--- config.mk ---
export PLATFORM = asap7
export DESIGN_NAME = dco_tune_ctrl
export DESIGN_NICKNAME = d
export VERILOG_FILES = /design/src/rtl/dco_pkg.sv /design/src/rtl/dco_tick_gen.sv /design/src/rtl/dco_tune_ctrl.sv
export SDC_FILE = /design/constraint.sdc
export NUM_CORES = 1
export LEC_CHECK = 0
export BUFFER_PORTS_ARGS = -buffer_cell BUFx3_ASAP7_75t_R
export CAP_MARGIN = 20
export CORE_MARGIN = 3
export CORE_UTILIZATION = 55
export CORNER = BC
export DETAILED_ROUTE_END_ITERATION = 10
export PLACE_DENSITY = 0.74
export SLEW_MARGIN = 20
export SYNTH_ARGS = -nofsm -noshare
export SYNTH_HDL_FRONTEND = slang
export SYNTH_SLANG_ARGS = --single-unit
--- constraint.sdc ---
# times in ps, capacitances in fF
create_clock -name sys_clk -period 580 [get_ports sys_clk]
set_input_delay 0 -clock sys_clk [delete_from_list [all_inputs] [get_ports sys_clk]]
set_output_delay 0 -clock sys_clk [all_outputs]
set_load 2 [all_outputs]
--- src/rtl/dco_pkg.sv ---
// Shared types and defaults for the DCO tuning-word slew controller.
// Latency: n/a (declarations only).
// Backpressure: n/a.
package dco_pkg;

    localparam int unsigned DCO_WIDTH = 32;
    localparam logic [DCO_WIDTH-1:0] DCO_INIT_WORD = '0;

    typedef enum logic [1:0] {
        IDLE   = 2'd0,
        SLEW   = 2'd1,
        SETTLE = 2'd2
    } dco_state_t;

endpackage

--- src/rtl/dco_tick_gen.sv ---
// Prescaler: one-cycle tick every PRESCALE enabled cycles, restarted by clear.
// Latency: first tick PRESCALE edges after the clear edge.
// Backpressure: none; enable simply freezes the count.
//
// Ports:
//   sys_clk, rst_n : clock and synchronous active-low reset
//   clear          : restart the count from zero (wins over enable)
//   enable         : count this cycle
//   tick           : combinational pulse in the cycle whose edge completes a period
module dco_tick_gen #(
    parameter int unsigned PRESCALE = 4
) (
    input  logic sys_clk,
    input  logic rst_n,
    input  logic clear,
    input  logic enable,
    output logic tick
);

    localparam int unsigned CNT_W = 16;
    localparam logic [CNT_W-1:0] CNT_LAST = CNT_W'(PRESCALE - 1);

    logic [CNT_W-1:0] cnt;

    assign tick = enable && !clear && (cnt == CNT_LAST);

    always_ff @(posedge sys_clk) begin
        if (!rst_n) begin
            cnt <= '0;
        end else if (clear || tick) begin
            cnt <= '0;
        end else if (enable) begin
            cnt <= cnt + CNT_W'(1);
        end
    end

endmodule

--- src/rtl/dco_tune_ctrl.sv ---
// Slews the DCO tuning word toward a requested target in bounded steps, then settles.
// Latency: first update PRESCALE cycles after accept; done SETTLE_CYC cycles after the final update.
// Backpressure: tgt_ready is high only in IDLE; requests outside IDLE are dropped, not queued.
//
// Ports:
//   sys_clk, rst_n         : clock and synchronous active-low reset
//   tgt_valid/tgt_ready    : target handshake; tgt_word and step captured on accept
//   abort                  : leave SLEW/SETTLE at once, word held, no done
//   tuning_word            : registered word driving the DCO
//   busy, done, clamped    : status; done and clamped are one-cycle pulses
// Optional feature: define DCO_TUNE_CLAMP_EN to clamp targets to [MIN_WORD, MAX_WORD].
module dco_tune_ctrl
    import dco_pkg::*;
#(
    parameter int unsigned        WIDTH      = DCO_WIDTH,
    parameter int unsigned        PRESCALE   = 4,
    parameter int unsigned        SETTLE_CYC = 8,
    parameter logic [WIDTH-1:0]   INIT_WORD  = WIDTH'(DCO_INIT_WORD),
    parameter logic [WIDTH-1:0]   MIN_WORD   = '0,
    parameter logic [WIDTH-1:0]   MAX_WORD   = '1
) (
    input  logic             sys_clk,
    input  logic             rst_n,
    input  logic             tgt_valid,
    output logic             tgt_ready,
    input  logic [WIDTH-1:0] tgt_word,
    input  logic [WIDTH-1:0] step,
    input  logic             abort,
    output logic [WIDTH-1:0] tuning_word,
    output logic             busy,
    output logic             done,
    output logic             clamped
);

    localparam logic [15:0] SETTLE_LAST = 16'(SETTLE_CYC - 1);

    dco_state_t       state_q;
    dco_state_t       next_state;
    logic [WIDTH-1:0] target_q;
    logic [WIDTH-1:0] step_q;
    logic [15:0]      settle_cnt;

    logic             accept;
    logic             tick;
    logic [WIDTH-1:0] tgt_eff;
    logic             clamp_hit;
    logic [WIDTH-1:0] diff;
    logic             reach;
    logic [WIDTH-1:0] stepped;
    logic [WIDTH-1:0] word_nxt;
    logic             settle_fin;

    assign accept = tgt_valid && tgt_ready;
    assign busy   = (state_q != IDLE);

`ifdef DCO_TUNE_CLAMP_EN
    always_comb begin
        tgt_eff   = tgt_word;
        clamp_hit = 1'b0;
        if (tgt_word < MIN_WORD) begin
            tgt_eff   = MIN_WORD;
            clamp_hit = 1'b1;
        end else if (tgt_word > MAX_WORD) begin
            tgt_eff   = MAX_WORD;
            clamp_hit = 1'b1;
        end
    end
`else
    // Bounds are ignored in this build; targets pass through untouched.
    assign tgt_eff   = tgt_word;
    assign clamp_hit = 1'b0;
`endif

    dco_tick_gen #(
        .PRESCALE (PRESCALE)
    ) u_tick_gen (
        .sys_clk (sys_clk),
        .rst_n   (rst_n),
        .clear   (accept),
        .enable  (state_q == SLEW),
        .tick    (tick)
    );

    // Distance is checked before stepping, so a step never crosses the
    // target and the add/subtract below can never wrap.
    always_comb begin
        diff    = (target_q >= tuning_word) ? (target_q - tuning_word)
                                            : (tuning_word - target_q);
        reach   = (step_q == '0) || (diff <= step_q);
        stepped = (target_q > tuning_word) ? (tuning_word + step_q)
                                           : (tuning_word - step_q);
    end

    always_comb begin
        next_state = state_q;
        word_nxt   = tuning_word;
        settle_fin = 1'b0;
        case (state_q)
            IDLE: begin
                if (accept) begin
                    next_state = SLEW;
                end
            end
            SLEW: begin
                // abort outranks a coincident tick: the word is left as is
                if (abort) begin
                    next_state = IDLE;
                end else if (tick) begin
                    if (reach) begin
                        word_nxt   = target_q;
                        next_state = SETTLE;
                    end else begin
                        word_nxt   = stepped;
                    end
                end
            end
            SETTLE: begin
                if (abort) begin
                    next_state = IDLE;
                end else if (settle_cnt == SETTLE_LAST) begin
                    next_state = IDLE;
                    settle_fin = 1'b1;
                end
            end
            default: begin
                next_state = IDLE;
            end
        endcase
    end

    always_ff @(posedge sys_clk) begin
        if (!rst_n) begin
            state_q     <= IDLE;
            tuning_word <= INIT_WORD;
            target_q    <= '0;
            step_q      <= '0;
            settle_cnt  <= '0;
            tgt_ready   <= 1'b0;
            done        <= 1'b0;
            clamped     <= 1'b0;
        end else begin
            state_q     <= next_state;
            tuning_word <= word_nxt;
            tgt_ready   <= (next_state == IDLE);
            done        <= settle_fin;
            clamped     <= accept && clamp_hit;
            if (accept) begin
                target_q <= tgt_eff;
                step_q   <= step;
            end
            if ((state_q == SETTLE) && (next_state == SETTLE)) begin
                settle_cnt <= settle_cnt + 16'd1;
            end else begin
                settle_cnt <= '0;
            end
        end
    end

endmodule

* Word level (Yosys, flattened, before mapping)
Index checks and enable logic that the tools add are counted.
W data, S select, Z words.
** Storage, ports and cells
- Flip-flop bits (word level) :: 132
- Bits of input ports :: 68
- Word-level logic and storage cells :: 51
- Output and inout bits :: 36
** Operators by class
- Reduce and logical (&&, ||, !) cells :: 15
- Equal/unequal tests :: 5
- $lt $le $gt $ge :: 3
- Add/sub/neg operators :: 6
- Bitwise gates (word level) :: 3
- Multiplexer cells :: 11
** Operators with widths (count)
- $mux W32 :: 3
- $sub A32 B32 Y32 :: 3
- $add A16 B1 Y16 const B :: 2
- $add A32 B32 Y32 :: 1
- $ge A32 B32 Y1 :: 1
- $gt A32 B32 Y1 :: 1
- $le A32 B32 Y1 :: 1
- $logic_not A32 Y1 :: 1
- $eq A16 B2 Y1 const B :: 1
- $eq A16 B3 Y1 const B :: 1
- $mux W2 :: 6
- $pmux W2 S3 :: 1
- $eq A2 B2 Y1 const B :: 2
- $logic_and A1 B1 Y1 :: 4
- $logic_not A2 Y1 :: 2
- $not A1 Y1 :: 3
- $reduce_and A3 Y1 :: 1
- $reduce_or A3 Y1 :: 1
- $eq A2 B1 Y1 const B :: 1
- $logic_or A1 B1 Y1 :: 2
- $reduce_and A2 Y1 :: 1
- $reduce_bool A2 Y1 :: 1
- $reduce_or A2 Y1 :: 1
- $logic_not A1 Y1 :: 1
- $mux W1 :: 1

* Logic depth before layout (Yosys ltp)
Gate-level depths: netlist of run 1.
- Depth after elaboration :: 11
- Mapped depth :: 27
- Mapped depth without buffers :: 24

* Cells and area by module
Synthesis of run 1 repeated with hierarchy kept, for this count alone.
** Second synthesis, totals
- Cell total of the unflattened synthesis :: 1731
- Area total of the unflattened synthesis :: 205.228 um^2
** By module, submodules not included
- dco_tune_ctrl :: cells an instance 1640, area each 192.602 um^2, times used 1
- dco_tick_gen :: cells an instance 91, area each 12.626 um^2, times used 1

* Worst setup path after synthesis of run 1
OpenSTA, ideal clock, no wires.
- Path type :: register to register
- Start point :: reg tuning_word[0]
- End point :: reg tuning_word[30]
- Setup slack :: -37.4 ps
- Setup time :: 15.2 ps
- Arrival :: 602.2 ps
- Buffers on the path :: 3
- Data required time :: 564.8 ps
- Cell stages (with the launch flop) :: 28
- Cells stage by stage :: DFFHQNx1 INVx1 NAND2x1 FAx1 INVx1 AO221x1 NAND3x1 AO31x2 AOI21x1 BUFx2 OA21x2 BUFx2 BUFx2 AND2x2 XNOR2x2 FAx1 INVx1 OA211x2 OR4x1 AO22x2 AND5x1 OR4x1 AO21x2 AOI21x1 OA22x2 AOI211x1 XNOR2x2 OA211x2
** On the way
- Cells in the longest elaborated chain, start to end :: 5
** Ends and longest elaborated chain
- start, declared :: line dco_tune_ctrl.sv:29 : output logic [WIDTH-1:0] tuning_word,
- start signal, assigned :: line dco_tune_ctrl.sv:143 : tuning_word <= word_nxt;
- $sub A32 B32 Y32 (tied with other cells) :: line dco_tune_ctrl.sv:88 : : (tuning_word - target_q);
- $mux W32 :: line dco_tune_ctrl.sv:87 : diff = (target_q >= tuning_word) ? (target_q - tuning_word)
- $le A32 B32 Y1 :: line dco_tune_ctrl.sv:89 : reach = (step_q == '0) || (diff <= step_q);
- $logic_or A1 B1 Y1 :: line dco_tune_ctrl.sv:89
- $mux W32 * :: line dco_tune_ctrl.sv:109 : if (reach) begin
Mark *: on every way between the ends. The rest lies on a longest branch, timed or not.
A chain may end at the register's enable or synchronous reset.

* Worst setup path in the final report of run 1
- Start point :: reg tuning_word[0]
- End point :: reg tuning_word[3]
The elaborated chain is that of the path after synthesis.

==> metrics list, run 1 <==
* Status: finished clean
- Normalized max-slew margin: 30.1%
- The first global-routing pass estimated 9540 µm of wire.
* Routed M2 length: 2180 µm
- The number of pins exceeding their max-slew limit in the final report came to 0.
- Total number of placement rows: 72
- Kind of end point of the critical path: flop
- Most used standard cells in the synthesized netlist: 196 x AO21x1_ASAP7_75t_R, 142 x NAND2x1_ASAP7_75t_R, 132 x DFFHQNx1_ASAP7_75t_R, 127 x XNOR2x2_ASAP7_75t_R, 124 x OA211x2_ASAP7_75t_R
* Chip Height: 25.9 µm
* Warning count from the yosys run: 1
- Amount of wire on M3 after detailed routing: 3160 µm
* Setup repair after global routing missed its margin: no
* Setup TNS: 0 ps
- Launching element type of the critical path: flop
- The wire-length estimate of the detail-placed layout is 4550 µm.
* Largest fanout on the critical path: 19
* Sequential element share of the synthesized area: 17.7%
- Post-detailed-route via-to-cell ratio: 8.43
- The post-route netlist has 52.7% of its cells at a drive strength greater than 1.
- Final non-filler cell area: 256 µm²
- Together, buffers and inverters on the worst path number 4.
- The congestion estimate from routability-driven global placement came to 0.631.
* Core ar.: 385 µm²
- Clock latency on the worst-skew pair, taken at its later pin, is 70 ps.
- The routed layout has 19.8k vias.
- Post-Syn Area: 217 µm²
* Routed wire length: 6400 µm
* Cell at the root of the clock tree: BUFx4_ASAP7_75t_R
* Worst min-delay path category: primary input to flop
- Die footprint: 669 µm²
- Maximum achievable frequency: 1.77 GHz
- After synthesis the netlist holds a flip-flop and latch count of 132.
- Final period utilization: 97.5%
- The startpoint identified for the worst hold timing path is tgt_valid.
* DR DRC count: 0
- Antenna cells: 0
- Post-synthesis cell type count: 56
- The most used flip-flop cell after synthesis is DFFHQNx1_ASAP7_75t_R.
- Syn nets: 1,897
* Clock tree from TritonCTS: built
- The layout has 2,021 filler cells.
- Global routing consumed, over all layers together, 11.2% of the routing resources.
- Logic depth of the worst register-to-register path: 22
* Actual slew at the worst max-slew pin: 224 ps
- Port buffering added 102 buffers.
- The first TritonRoute pass finished after 4 iterations.
- After synthesis, the largest area contributor takes up 17.7% of total cell area.
- Total setup violations reported at the end of the flow: 0
- Dominant cells by area after synthesis: DFFHQNx1_ASAP7_75t_R 18%, XNOR2x2_ASAP7_75t_R 9.4%, AO21x1_ASAP7_75t_R 7.9%
* Data arrival, critical path: 627 ps
* Leakage component of the power: 186 nW
- The initial utilization of the core area, before any placement, comes to 56.3%.
- RR Endpoint: tuning_word[3]
* Maximum level of the CTS H-tree: 4
- Number of CTS-inserted buffers: 17
- Largest net degree at the start of global routing: 91
- Areal power density over the cells: 10,000 mW/mm²
- From left edge to right edge, the die measures 25.9 µm.
- Async set-reset flop share out of synthesis: 0%
* Hold endpoint: step_q[31]
- Max-capacitance violation count: 0
* Routed length on M4: 897 µm
- After global routing the overflow that remains totals 0.
* Largest stage delay on the critical path: 49 ps
- Traced cell by cell, the critical path runs through INVx2, NAND2x1, FAx1, INVx1, AO221x2, NAND3x2, AO31x2, AO21x2, BUFx3, AND2x4, AOI211x1, AO21x1, OA21x2, XNOR2x2, XNOR2x1, OR5x1, OR5x1, OAI22x1, BUFx6f, OR3x2, OA21x2, OA211x2.
- Clock skew on the completed layout was measured at 5.77 ps.
- Violation count after the first detailed-routing iteration: 413
- Counting instances, the worst hold path has a depth of 4.
- # Post-CTS Setup Buffers: 0
* Required time reported for the critical path endpoint: 641 ps
* I/O pin count: 104
- The hold violation total from the final report was 0.
* Clk slew on worst S/H paths: 14 ps
- Synthesis handed over a netlist of 1,826 instances.
* Antenna Nets Post-Route: 0
- Kind of critical path: flop to flop
- Largest vdd supply drop: 0.00393 V
- Number of global-route vias before repair: 17.3k
* Clock period minus worst slack: 566 ps
- Reg-to-reg critical path startpoint: tuning_word[0]
- Flop2flop setup slack: 14 ps
* Final Hold Slack: 8.95 ps
- Standard cell area after detailed placement: 225 µm²
- Compared with the post-synthesis result, the final layout area differs by 17.8%.
* Number of sinks on the clock net: 132
- Crit-path slowest cell: DFFHQNx1_ASAP7_75t_R
- Library cell with the highest instance count after synthesis: AO21x1_ASAP7_75t_R
* Buffers from clock root to sink, at most: 2
* Largest area contributor in the netlist: DFFHQNx1_ASAP7_75t_R
- Layout Nets: 2,269
- Top delay family on crit path: compound AO/OA/AOI/OAI gates
- After detailed routing, the average wire length per cell comes to 2.72 µm.
- Avg Cell Area, Syn: 0.119 µm²
==> worst max path at each step <==
stage | startpoint | endpoint | slack, ps | cells past startpoint
after global routing | tuning_word[0] | tgt_ready | 3 | 22
after CTS | tuning_word[0] | tuning_word[3] | 15 | 22
after global placement | tuning_word[0] | tuning_word[3] | 27 | 22
after detailed placement | tuning_word[0] | tuning_word[5] | 18 | 22
after floorplan | tuning_word[0] | tuning_word[30] | 0.4 | 27
final | tuning_word[0] | tuning_word[3] | 14 | 22
==> repair_timing <==
action | 4_1_cts | 5_1_grt
endpoints found under the hold margin | 85 | 1
hold buffers | 326 | 1
endpoints found under the setup margin | 0 | 0
resized for setup | 0 | 0
==> power by group <==
group / switching (mW) / internal [mW] / total (mW)
Clock: 0.189 / 0.234 / 0.424
Sequential: 0.0380 / 0.373 / 0.411
Combinational: 0.819 / 0.903 / 1.72
==> cell type report <==
class	count	area (µm²)	share of cell area (%)
clock buffers	20	4.36	1.71
clock inverters	12	2.68	1.05
repair buffers	481	37.5	14.7
flip-flops and latches	132	38.5	15.1
well taps	144	4.20	1.64
inverters	118	5.26	2.06
tie cells	1	0.0437	0.0171
multi-input cells	1447	163	63.8
==> through the flow <==
stage	power, mW	instances	worst slack, ps	util (%)
3_3_place_gp	2.05	1996	26.7	58.3
3_5_place_dp	2.06	1996	18.2	58.3
2_1_floorplan	1.91	1826	0.362	-
4_1_cts	2.53	2354	15.1	66.3
6_report	2.56	2355	14.3	66.3
5_1_grt	2.62	2355	2.94	66.3
==> cells in the final DEF (no fill, tap or decap), types with 34 or more instances in the layout <==
master / count
BUFx3_ASAP7_75t_R: 151
AO21x1_ASAP7_75t_R: 196
INVx1_ASAP7_75t_R: 113
AND3x1_ASAP7_75t_R: 82
XOR2x2_ASAP7_75t_R: 47
OA21x2_ASAP7_75t_R: 88
MAJx2_ASAP7_75t_R: 38
BUFx2_ASAP7_75t_R: 327
DFFHQNx1_ASAP7_75t_R: 131
NOR2x1_ASAP7_75t_R: 39
XNOR2x2_ASAP7_75t_R: 127
OR2x2_ASAP7_75t_R: 43
NAND2x1_ASAP7_75t_R: 141
OAI21x1_ASAP7_75t_R: 37
AOI21x1_ASAP7_75t_R: 34
OA211x2_ASAP7_75t_R: 124
AND2x2_ASAP7_75t_R: 123
OR3x1_ASAP7_75t_R: 74
==> sequential cells by signal, indices dropped and copies added (netlist names) <==
register / count
step_q: 32
u_tick_gen.cnt: 16
state_q: 2
done: 1
target_q: 32
tgt_ready: 1
settle_cnt: 16
tuning_word: 32
==> routing by layer <==
metal | track usage, % | share of wire, % | up-vias
M7 | 0 | 0 | -
M6 | 0 | 0.031 | 0
M5 | 2.46 | 2.6 | 10
M4 | 3.46 | 14 | 170
M3 | 23.1 | 49 | 1621
M2 | 24.8 | 34 | 10700
M1 | - | - | 7315
==> logic make-up after synthesis <==
| group | synth area share, % |
|---|---|
| AO/OA/AOI/OAI | 34.1 |
| XOR/XNOR | 13.6 |
| adder cells (fa/ha/maj) | 2.58 |
| buffers and inverters | 7.22 |
| flip-flops | 17.7 |
| other | 0.0202 |
| AND/OR/NAND/NOR | 24.8 |
==> worst reg2reg max path: stages, from the launching register on <==
cell,delay (ps)
DFFHQNx1_ASAP7_75t_R,49
INVx2_ASAP7_75t_R,19
NAND2x1_ASAP7_75t_R,13
FAx1_ASAP7_75t_R,29
INVx1_ASAP7_75t_R,10
AO221x2_ASAP7_75t_R,31
NAND3x2_ASAP7_75t_R,18
AO31x2_ASAP7_75t_R,22
AO21x2_ASAP7_75t_R,26
BUFx3_ASAP7_75t_R,27
AND2x4_ASAP7_75t_R,29
AOI211x1_ASAP7_75t_R,11
AO21x1_ASAP7_75t_R,22
OA21x2_ASAP7_75t_R,19
XNOR2x2_ASAP7_75t_R,22
XNOR2x1_ASAP7_75t_R,17
OR5x1_ASAP7_75t_R,41
OR5x1_ASAP7_75t_R,37
OAI22x1_ASAP7_75t_R,18
BUFx6f_ASAP7_75t_R,25
OR3x2_ASAP7_75t_R,32
OA21x2_ASAP7_75t_R,22
OA211x2_ASAP7_75t_R,19
Power figures use the tool's default switching activity.
==> run 2: changes to the inputs <==
--- a/config.mk
+++ b/config.mk
@@ -13,3 +13,3 @@
 export DETAILED_ROUTE_END_ITERATION = 10
-export PLACE_DENSITY = 0.74
+export PLACE_DENSITY = 0.71
 export SLEW_MARGIN = 20
==> constraint.sdc (replaced) <==
# times in ps, capacitances in fF
create_clock -name sys_clk -period 644 [get_ports sys_clk]
set_input_delay 128.8 -clock sys_clk [delete_from_list [all_inputs] [get_ports sys_clk]]
set_output_delay 128.8 -clock sys_clk [all_outputs]
set_load 2 [all_outputs]
==> metrics list, run 2 (synthesis results as in run 1) <==
- The run finished with clean final reports.
- Cells along the critical path: INVx1, FAx1, INVx1, AO221x1, NAND3x1, AO31x2, AO21x2, NAND2x1, BUFx3, AO22x1, XNOR2x2, XOR2x1, OA211x2, INVx1, OR5x1, OR5x1, OAI22x1, NOR2x2, BUFx3, OR3x1, OA211x2
* Count of buffering cells on the critical path with inverters included: 5 (+1)
* Most frequent cells in the layout: 196 x AO21x1_ASAP7_75t_R, 141 x NAND2x1_ASAP7_75t_R, 134 x BUFx3_ASAP7_75t_R
* Leakage component of the power: 168 nW (-9.7%)
* Largest registers: step_q x32, target_q x32, tuning_word x32
- The die span in y is 25.9 µm (unchanged).
- Clk slew on worst S/H paths: 14 ps (about the same)
* Number of iterations in the first detailed-routing pass: 4 (unchanged)
* Hold-fix buffers, CTS: 0 (-100%)
- The most critical setup path has its startpoint at target_q[1].
* Largest fanout on the critical path: 19 (unchanged)
- The worst setup path is of the flop to flop kind.
- Psw: 0.929 mW (-11%)
- The number of buffers between clock root and the deepest sink was 2 (unchanged).
- The die extent in x was 25.9 µm (unchanged).
* Weighted congestion reported at the end of routability-driven placement: 0.641 (+1.7%)
* Data arrival, critical path: 663 ps (+37 ps)
- CTS placed an instance of BUFx4_ASAP7_75t_R at the clock tree root.
- Number of port buffers: 102 (unchanged)
* Areal power density over the cells: 9620 mW/mm² (-3.8%)
- The share of power burned in combinational logic came to 67.2% (-0.2 points).
- The data required time of the critical path was 709 ps (+68 ps).
- I/O pin count: 104 (unchanged)
- Max-capacitance violation count: 0 (unchanged)
- Syn-to-layout area delta: 5.72%
- The final net count came to 1,924 (-15%).
- The die outline area is 669 µm² (unchanged).
- The remaining max-slew budget at the tightest pin is 40.7% (+11 points).
- Top delay family on crit path: simple AND/OR/NAND/NOR gates
* Setup TNS: 0 ps (unchanged)
* Sequential share of power: 17.0% (+0.9 points)
- Antenna Nets Post-Route: 0 (unchanged)
- Final period utilization: 92.9% (-4.6 points)
- Clock Latency Late Sink: 73 ps (+3 ps)
- The total detailed-routing wirelength is 6030 µm (-5.9%).
- Amount of wire on M3 after detailed routing: 2860 µm (-9.5%)
* Number of CTS-inserted buffers: 17 (unchanged)
* Worst min-delay path category: flop to flop
- The switching share of power was 42.1% (+1.1 points).
* Clock period minus worst slack: 598 ps (+32.6 ps)
- Total setup violations reported at the end of the flow: 0 (unchanged)
* Total number of placement rows: 72 (unchanged)
- The number of pins exceeding their max-slew limit in the final report came to 0 (unchanged).
- Resize count post-CTS: 0 (unchanged)
- Largest stage delay on the critical path: 58 ps (+10 ps)
- The worst vdd rail ir drop came to 0.00292 V (-26%).
- The maximum achievable frequency was 1.67 GHz (-5.4%).
- The M2 layer wirelength in the final routing is 2200 µm (+1.1%).
- The number of DRC violations after detailed routing came to 0 (unchanged).
* Antenna cells: 0 (unchanged)
- Setup repair after global routing left no endpoint under its margin.
- The total vias in the final route was 18.0k (-9.4%).
* Routed length per placed instance: 3.00 µm (+10%)
- The ratio of routed vias to standard cells came to 8.95 (+6.2%).
- Standard cell area after detailed placement: 223 µm² (-0.87%)
- Starting Density: 56.3% (unchanged)
- Number of global-route vias before repair: 15.7k (-9.3%)
* Launching element type of the critical path: flop
- # Post-CTS Setup Buffers: 0 (unchanged)
- Overflow after GRT: 0 (unchanged)
- The cell-internal power came to 1.28 mW (-15%).
- STA classifies the critical path endpoint as a flop.
* Crit-path slowest cell: DFFHQNx1_ASAP7_75t_R
* Hold Path Origin: settle_cnt[2]
* Largest net degree at the start of global routing: 91 (unchanged)
* Post-Route Skew: 8.17 ps (+2.40 ps)
- Global-route wire length before repair: 8860 µm (-7.1%)
* Final non-filler cell area: 229 µm² (-10%)
* Clock network fraction of total power: 15.8% (-0.8 points)
- The fraction of layout cells with a size suffix above 1 is 43.8% (-9.0 points).
* Overall fraction of global-route tracks in use: 10.4% (-0.75 points)
- The number of design-rule violations left by the first detailed-router iteration came to 557 (+35%).
* Reg-to-reg critical path startpoint: target_q[1]
* Number of sinks on the clock net: 132 (unchanged)
* Routed length on M4: 796 µm (-11%)
* Final hold viol count: 0 (unchanged)
* Commonest non-fill, non-tap cell in the layout: AO21x1_ASAP7_75t_R
- TritonCTS built the clock tree.
- The count of H-tree levels built during CTS came to 4 (unchanged).
- Dominant cell type by count on the critical path: INVx1_ASAP7_75t_R
- Core ar.: 385 µm² (unchanged)
* Actual slew at the worst max-slew pin: 190 ps (-34.1 ps)
* DP HPWL: 4550 µm (-0.17%)
==> run 2: cell types whose count changed in the layout (fill, tap and decap cells not counted), sizes merged <==
cell	change
INV	+3
BUF	-348
==> run 2: stage by stage <==
step                power [mW]  hold slack (ps)  setup slack [ps]  util [%]  std cells
global placement          1.84             45.1              58.7      57.8       1977
finish                    2.21             45.7              45.7      59.6       2010
detailed placement        1.84             45.8              53.1      57.8       1977
global route              2.26             48.2              33.1      59.6       2010
CTS                       2.19             46.1              55.3      59.5       2009
floorplan                 1.71             44.3              26.6         -       1826
==> run 2: worst min-delay path, delay by kind of cell, from the launching register on <==
| kind | cells | cell delay [ps] |
|---|---|---|
| AO/OA/AOI/OAI | 1 | 6 |
| flip-flops | 1 | 39 |
| AND/OR/NAND/NOR | 1 | 12 |
==> run 2: cell type report <==
class | instances | area, µm²
timing repair buffer | 136 | 12.2
sequential | 132 | 38.5
clock buffer | 17 | 3.37
clock inverter | 15 | 3.02
tap | 144 | 4.20
tie | 1 | 0.0437
fill | 2101 | 156
inverter | 118 | 5.25
multi-input combinational | 1447 | 163
==> run 2: path summary, 6_finish.rpt <==
| kind | slack, ps | end | depth (start not counted) |
|---|---|---|---|
| worst max-delay path | 46 | tuning_word[5] | 21 |
| worst min-delay path | 46 | settle_cnt[2] | 2 |
| worst max register to register | 46 | tuning_word[5] | 21 |
| worst min register to register | 46 | settle_cnt[2] | 2 |
==> run 2: power by group through the flow <==
stage                     clock, mW  combinational [mW]  sequential, mW
after floorplan                   0                1.35           0.362
after global placement            0                1.45           0.384
after detailed placement          0                1.46           0.384
after CTS                     0.352                1.47           0.374
after global routing          0.365                1.52           0.376
final                         0.350                1.48           0.375
==> run 2: layer usage <==
metal  share of wire [%]  global-route usage, %
M7                     0                      0
M6                 0.033                      0
M5                   2.7                   2.25
M4                    13                   4.11
M3                    47                   20.5
M2                    37                   23.6
==> run 3: changes to the inputs <==
clock period = 590 ps   (was 644 ps; I/O delays follow)
==> metrics list, run 3 (synthesis results as in run 1) <==
* Core ar.: 385 µm² (unchanged)
* Largest vdd supply drop: 0.00340 V (+17%)
* Cells along the critical path: XNOR2x2, AND2x2, NAND2x1, AO211x2, AND4x1, BUFx3, AND2x4, AOI211x1, AO21x1, OA21x2, XNOR2x2, XNOR2x1, OR5x1, OR5x1, OAI22x1, BUFx3, OR3x2, OA21x2, OA211x2
* Layout Nets: 1,939 (+0.78%)
- The remaining antenna violation count is 0 (unchanged).
- The total buffers and inverters traversed by the critical path is 2 (-3).
- TritonCTS built the clock tree.
* Antenna cells: 0 (unchanged)
- The setup violation total in the final timing report is 0 (unchanged).
- The initial standard-cell utilization of the core came to 56.3% (unchanged).
- The largest registers in the layout are step_q x32, target_q x32, tuning_word x32.
* Leakage component of the power: 170 nW (+1.4%)
* Largest net degree at the start of global routing: 91 (unchanged)
- The global-route wire length before repair is 8990 µm (+1.5%).
- Top delay family on crit path: simple AND/OR/NAND/NOR gates
- The shortest period the worst path allows came to 575 ps (-23.0 ps).
- Required time reported for the critical path endpoint: 651 ps (-58 ps)
- The total power divided by cell area came to 10,600 mW/mm² (+10%).
- Launching element type of the critical path: flop
* Weighted congestion reported at the end of routability-driven placement: 0.636 (-0.89%)
- The total power is 2.44 mW (+11%).
* DR DRC count: 0 (unchanged)
- Largest stage delay on the critical path: 60 ps (+2 ps)
* Max-capacitance violation count: 0 (unchanged)
- Via Count: 18.3k (+1.6%)
- Overflow after GRT: 0 (unchanged)
* Most frequent cells in the layout: 196 x AO21x1_ASAP7_75t_R, 149 x BUFx3_ASAP7_75t_R, 140 x NAND2x1_ASAP7_75t_R
* Final hold viol count: 0 (unchanged)
- The clock skew after layout is 6.57 ps (-1.60 ps).
- Number of iterations in the first detailed-routing pass: 4 (unchanged)
- Flop2flop setup slack: 15 ps (-31 ps)
* Setup repair after global routing missed its margin: no
* Maximum achievable frequency: 1.74 GHz (+4.0%)
- Routed length per placed instance: 3.01 µm (+0.38%)
- The setup slack after layout came to 14.7 ps (-31.0 ps).
* Kind of critical path: flop to flop
* Number of sinks on the clock net: 132 (unchanged)
- Worst min-delay path category: flop to flop
* Die footprint: 669 µm² (unchanged)
- The CTS buffer count is 17 (unchanged).
- The fraction of layout cells with a size suffix above 1 came to 44.4% (+0.61 points).
- The number of design-rule violations left by the first detailed-router iteration was 490 (-12%).
- Reg-to-reg critical path startpoint: target_q[20]
- Post-detailed-route via-to-cell ratio: 9.02 (+0.82%)
- The row count was 72 (unchanged).
- Hold-fix buffers, CTS: 0 (unchanged)
- The placed wire-length estimate after detailed placement was 4590 µm (+1.0%).
* Clock Latency Late Sink: 72 ps (about the same)
- Kind of end point of the critical path: flop
- Commonest non-fill, non-tap cell in the layout: AO21x1_ASAP7_75t_R
- Normalized max-slew margin: 29.6% (-11 points)
- Cell at the root of the clock tree: BUFx4_ASAP7_75t_R
* Largest fanout on the critical path: 19 (unchanged)
- The critical path ends at tuning_word[3].
* Final period utilization: 97.5% (+4.6 points)
- The worst register-to-register path ends at tuning_word[3].
* Data arrival, critical path: 636 ps (-27 ps)
- The overall global routing resource usage came to 10.6% (+0.19 points).
- The clock transition at the register clock pins on the worst setup and hold paths after CTS came to 13 ps (about the same).
- Compared with the post-synthesis result, the final layout area differs by 6.13%.
- Crit-path slowest cell: DFFHQNx1_ASAP7_75t_R
- The slew at the pin closest to its max-slew limit is 225 ps (+35.4 ps).
- Buffers from clock root to sink, at most: 2 (unchanged)
- The die extent in x is 25.9 µm (unchanged).
- The count of input and output buffers is 102 (unchanged).
- Pins Over Slew Limit: 0 (unchanged)
- Routed wire length: 6090 µm (+1.1%)
- The number of cells on the critical path is 19 (-9.5%).
- Logic depth of the worst register-to-register path: 19 (-9.5%)
* Setup TNS: 0 ps (unchanged)
- The flow ran to the end, and the final reports show no timing, DRC or antenna violations.
* Worst setup slack after placement: 6.93 ps (-46.2 ps)
* I/O pin count: 104 (unchanged)
- The via count of the first global-routing pass came to 16.0k (+1.8%).
* Critical path origin: target_q[20]
* Chip Height: 25.9 µm (unchanged)
- Maximum level of the CTS H-tree: 4 (unchanged)
-- run 3: timing repair --
action,in CTS,in global routing
setup endpoints to repair,0,15
gates resized for setup,0,1
setup buffers,0,3
-- run 3: power by group --
group | total (mW) | switching [mW] | internal (mW)
registers | 0.406 | 0.0392 | 0.367
logic | 1.63 | 0.786 | 0.847
clock network | 0.405 | 0.177 | 0.228
-- run 3: how the worst min path moves through the flow --
stage	start	endpoint	slack, ps	cells after the start
final	u_tick_gen.cnt[0]	u_tick_gen.cnt[0]	46	2
after global placement	settle_cnt[2]	settle_cnt[2]	45	2
after detailed placement	u_tick_gen.cnt[0]	u_tick_gen.cnt[0]	46	2
after floorplan	settle_cnt[2]	settle_cnt[2]	44	2
after CTS	u_tick_gen.cnt[0]	u_tick_gen.cnt[0]	46	2
after global routing	u_tick_gen.cnt[0]	u_tick_gen.cnt[0]	47	2
-- run 3: area by class of cell --
class,instances,area [µm²]
multi-input combinational,1447,163
fill,2102,155
sequential,132,38.5
timing repair buffer,151,13.3
inverter,118,5.26
clock buffer,21,4.39
tap,144,4.20
clock inverter,11,1.68
tie,1,0.0437
-- run 3: through the flow --
stage | std cells | instance area (µm²) | utilization, % | hold WS (ps)
final | 2025 | 230 | 59.8 | 46.0
after global routing | 2025 | 230 | 59.8 | 46.9
after floorplan | 1826 | 217 | - | 44.3
after global placement | 1990 | 224 | 58.1 | 45.2
after CTS | 2022 | 230 | 59.7 | 45.9
after detailed placement | 1990 | 224 | 58.1 | 45.6
-- run 3: worst min-delay path: cells and delay by family, from the launching register on --
family          cells  cell delay, ps
compound gates      1               6
flops               1              39
simple gates        1              12
-- run 3: routing by layer --
metal  up-vias  routed length [µm]  GRT usage, %
M1        6655                   -             -
M2       10100                2170          23.6
M3        1364                2870          20.7
M4         167                 818          4.00
M5           8                 214          3.13
M6           4                   4        0.0270
M7           -                  16         0.241
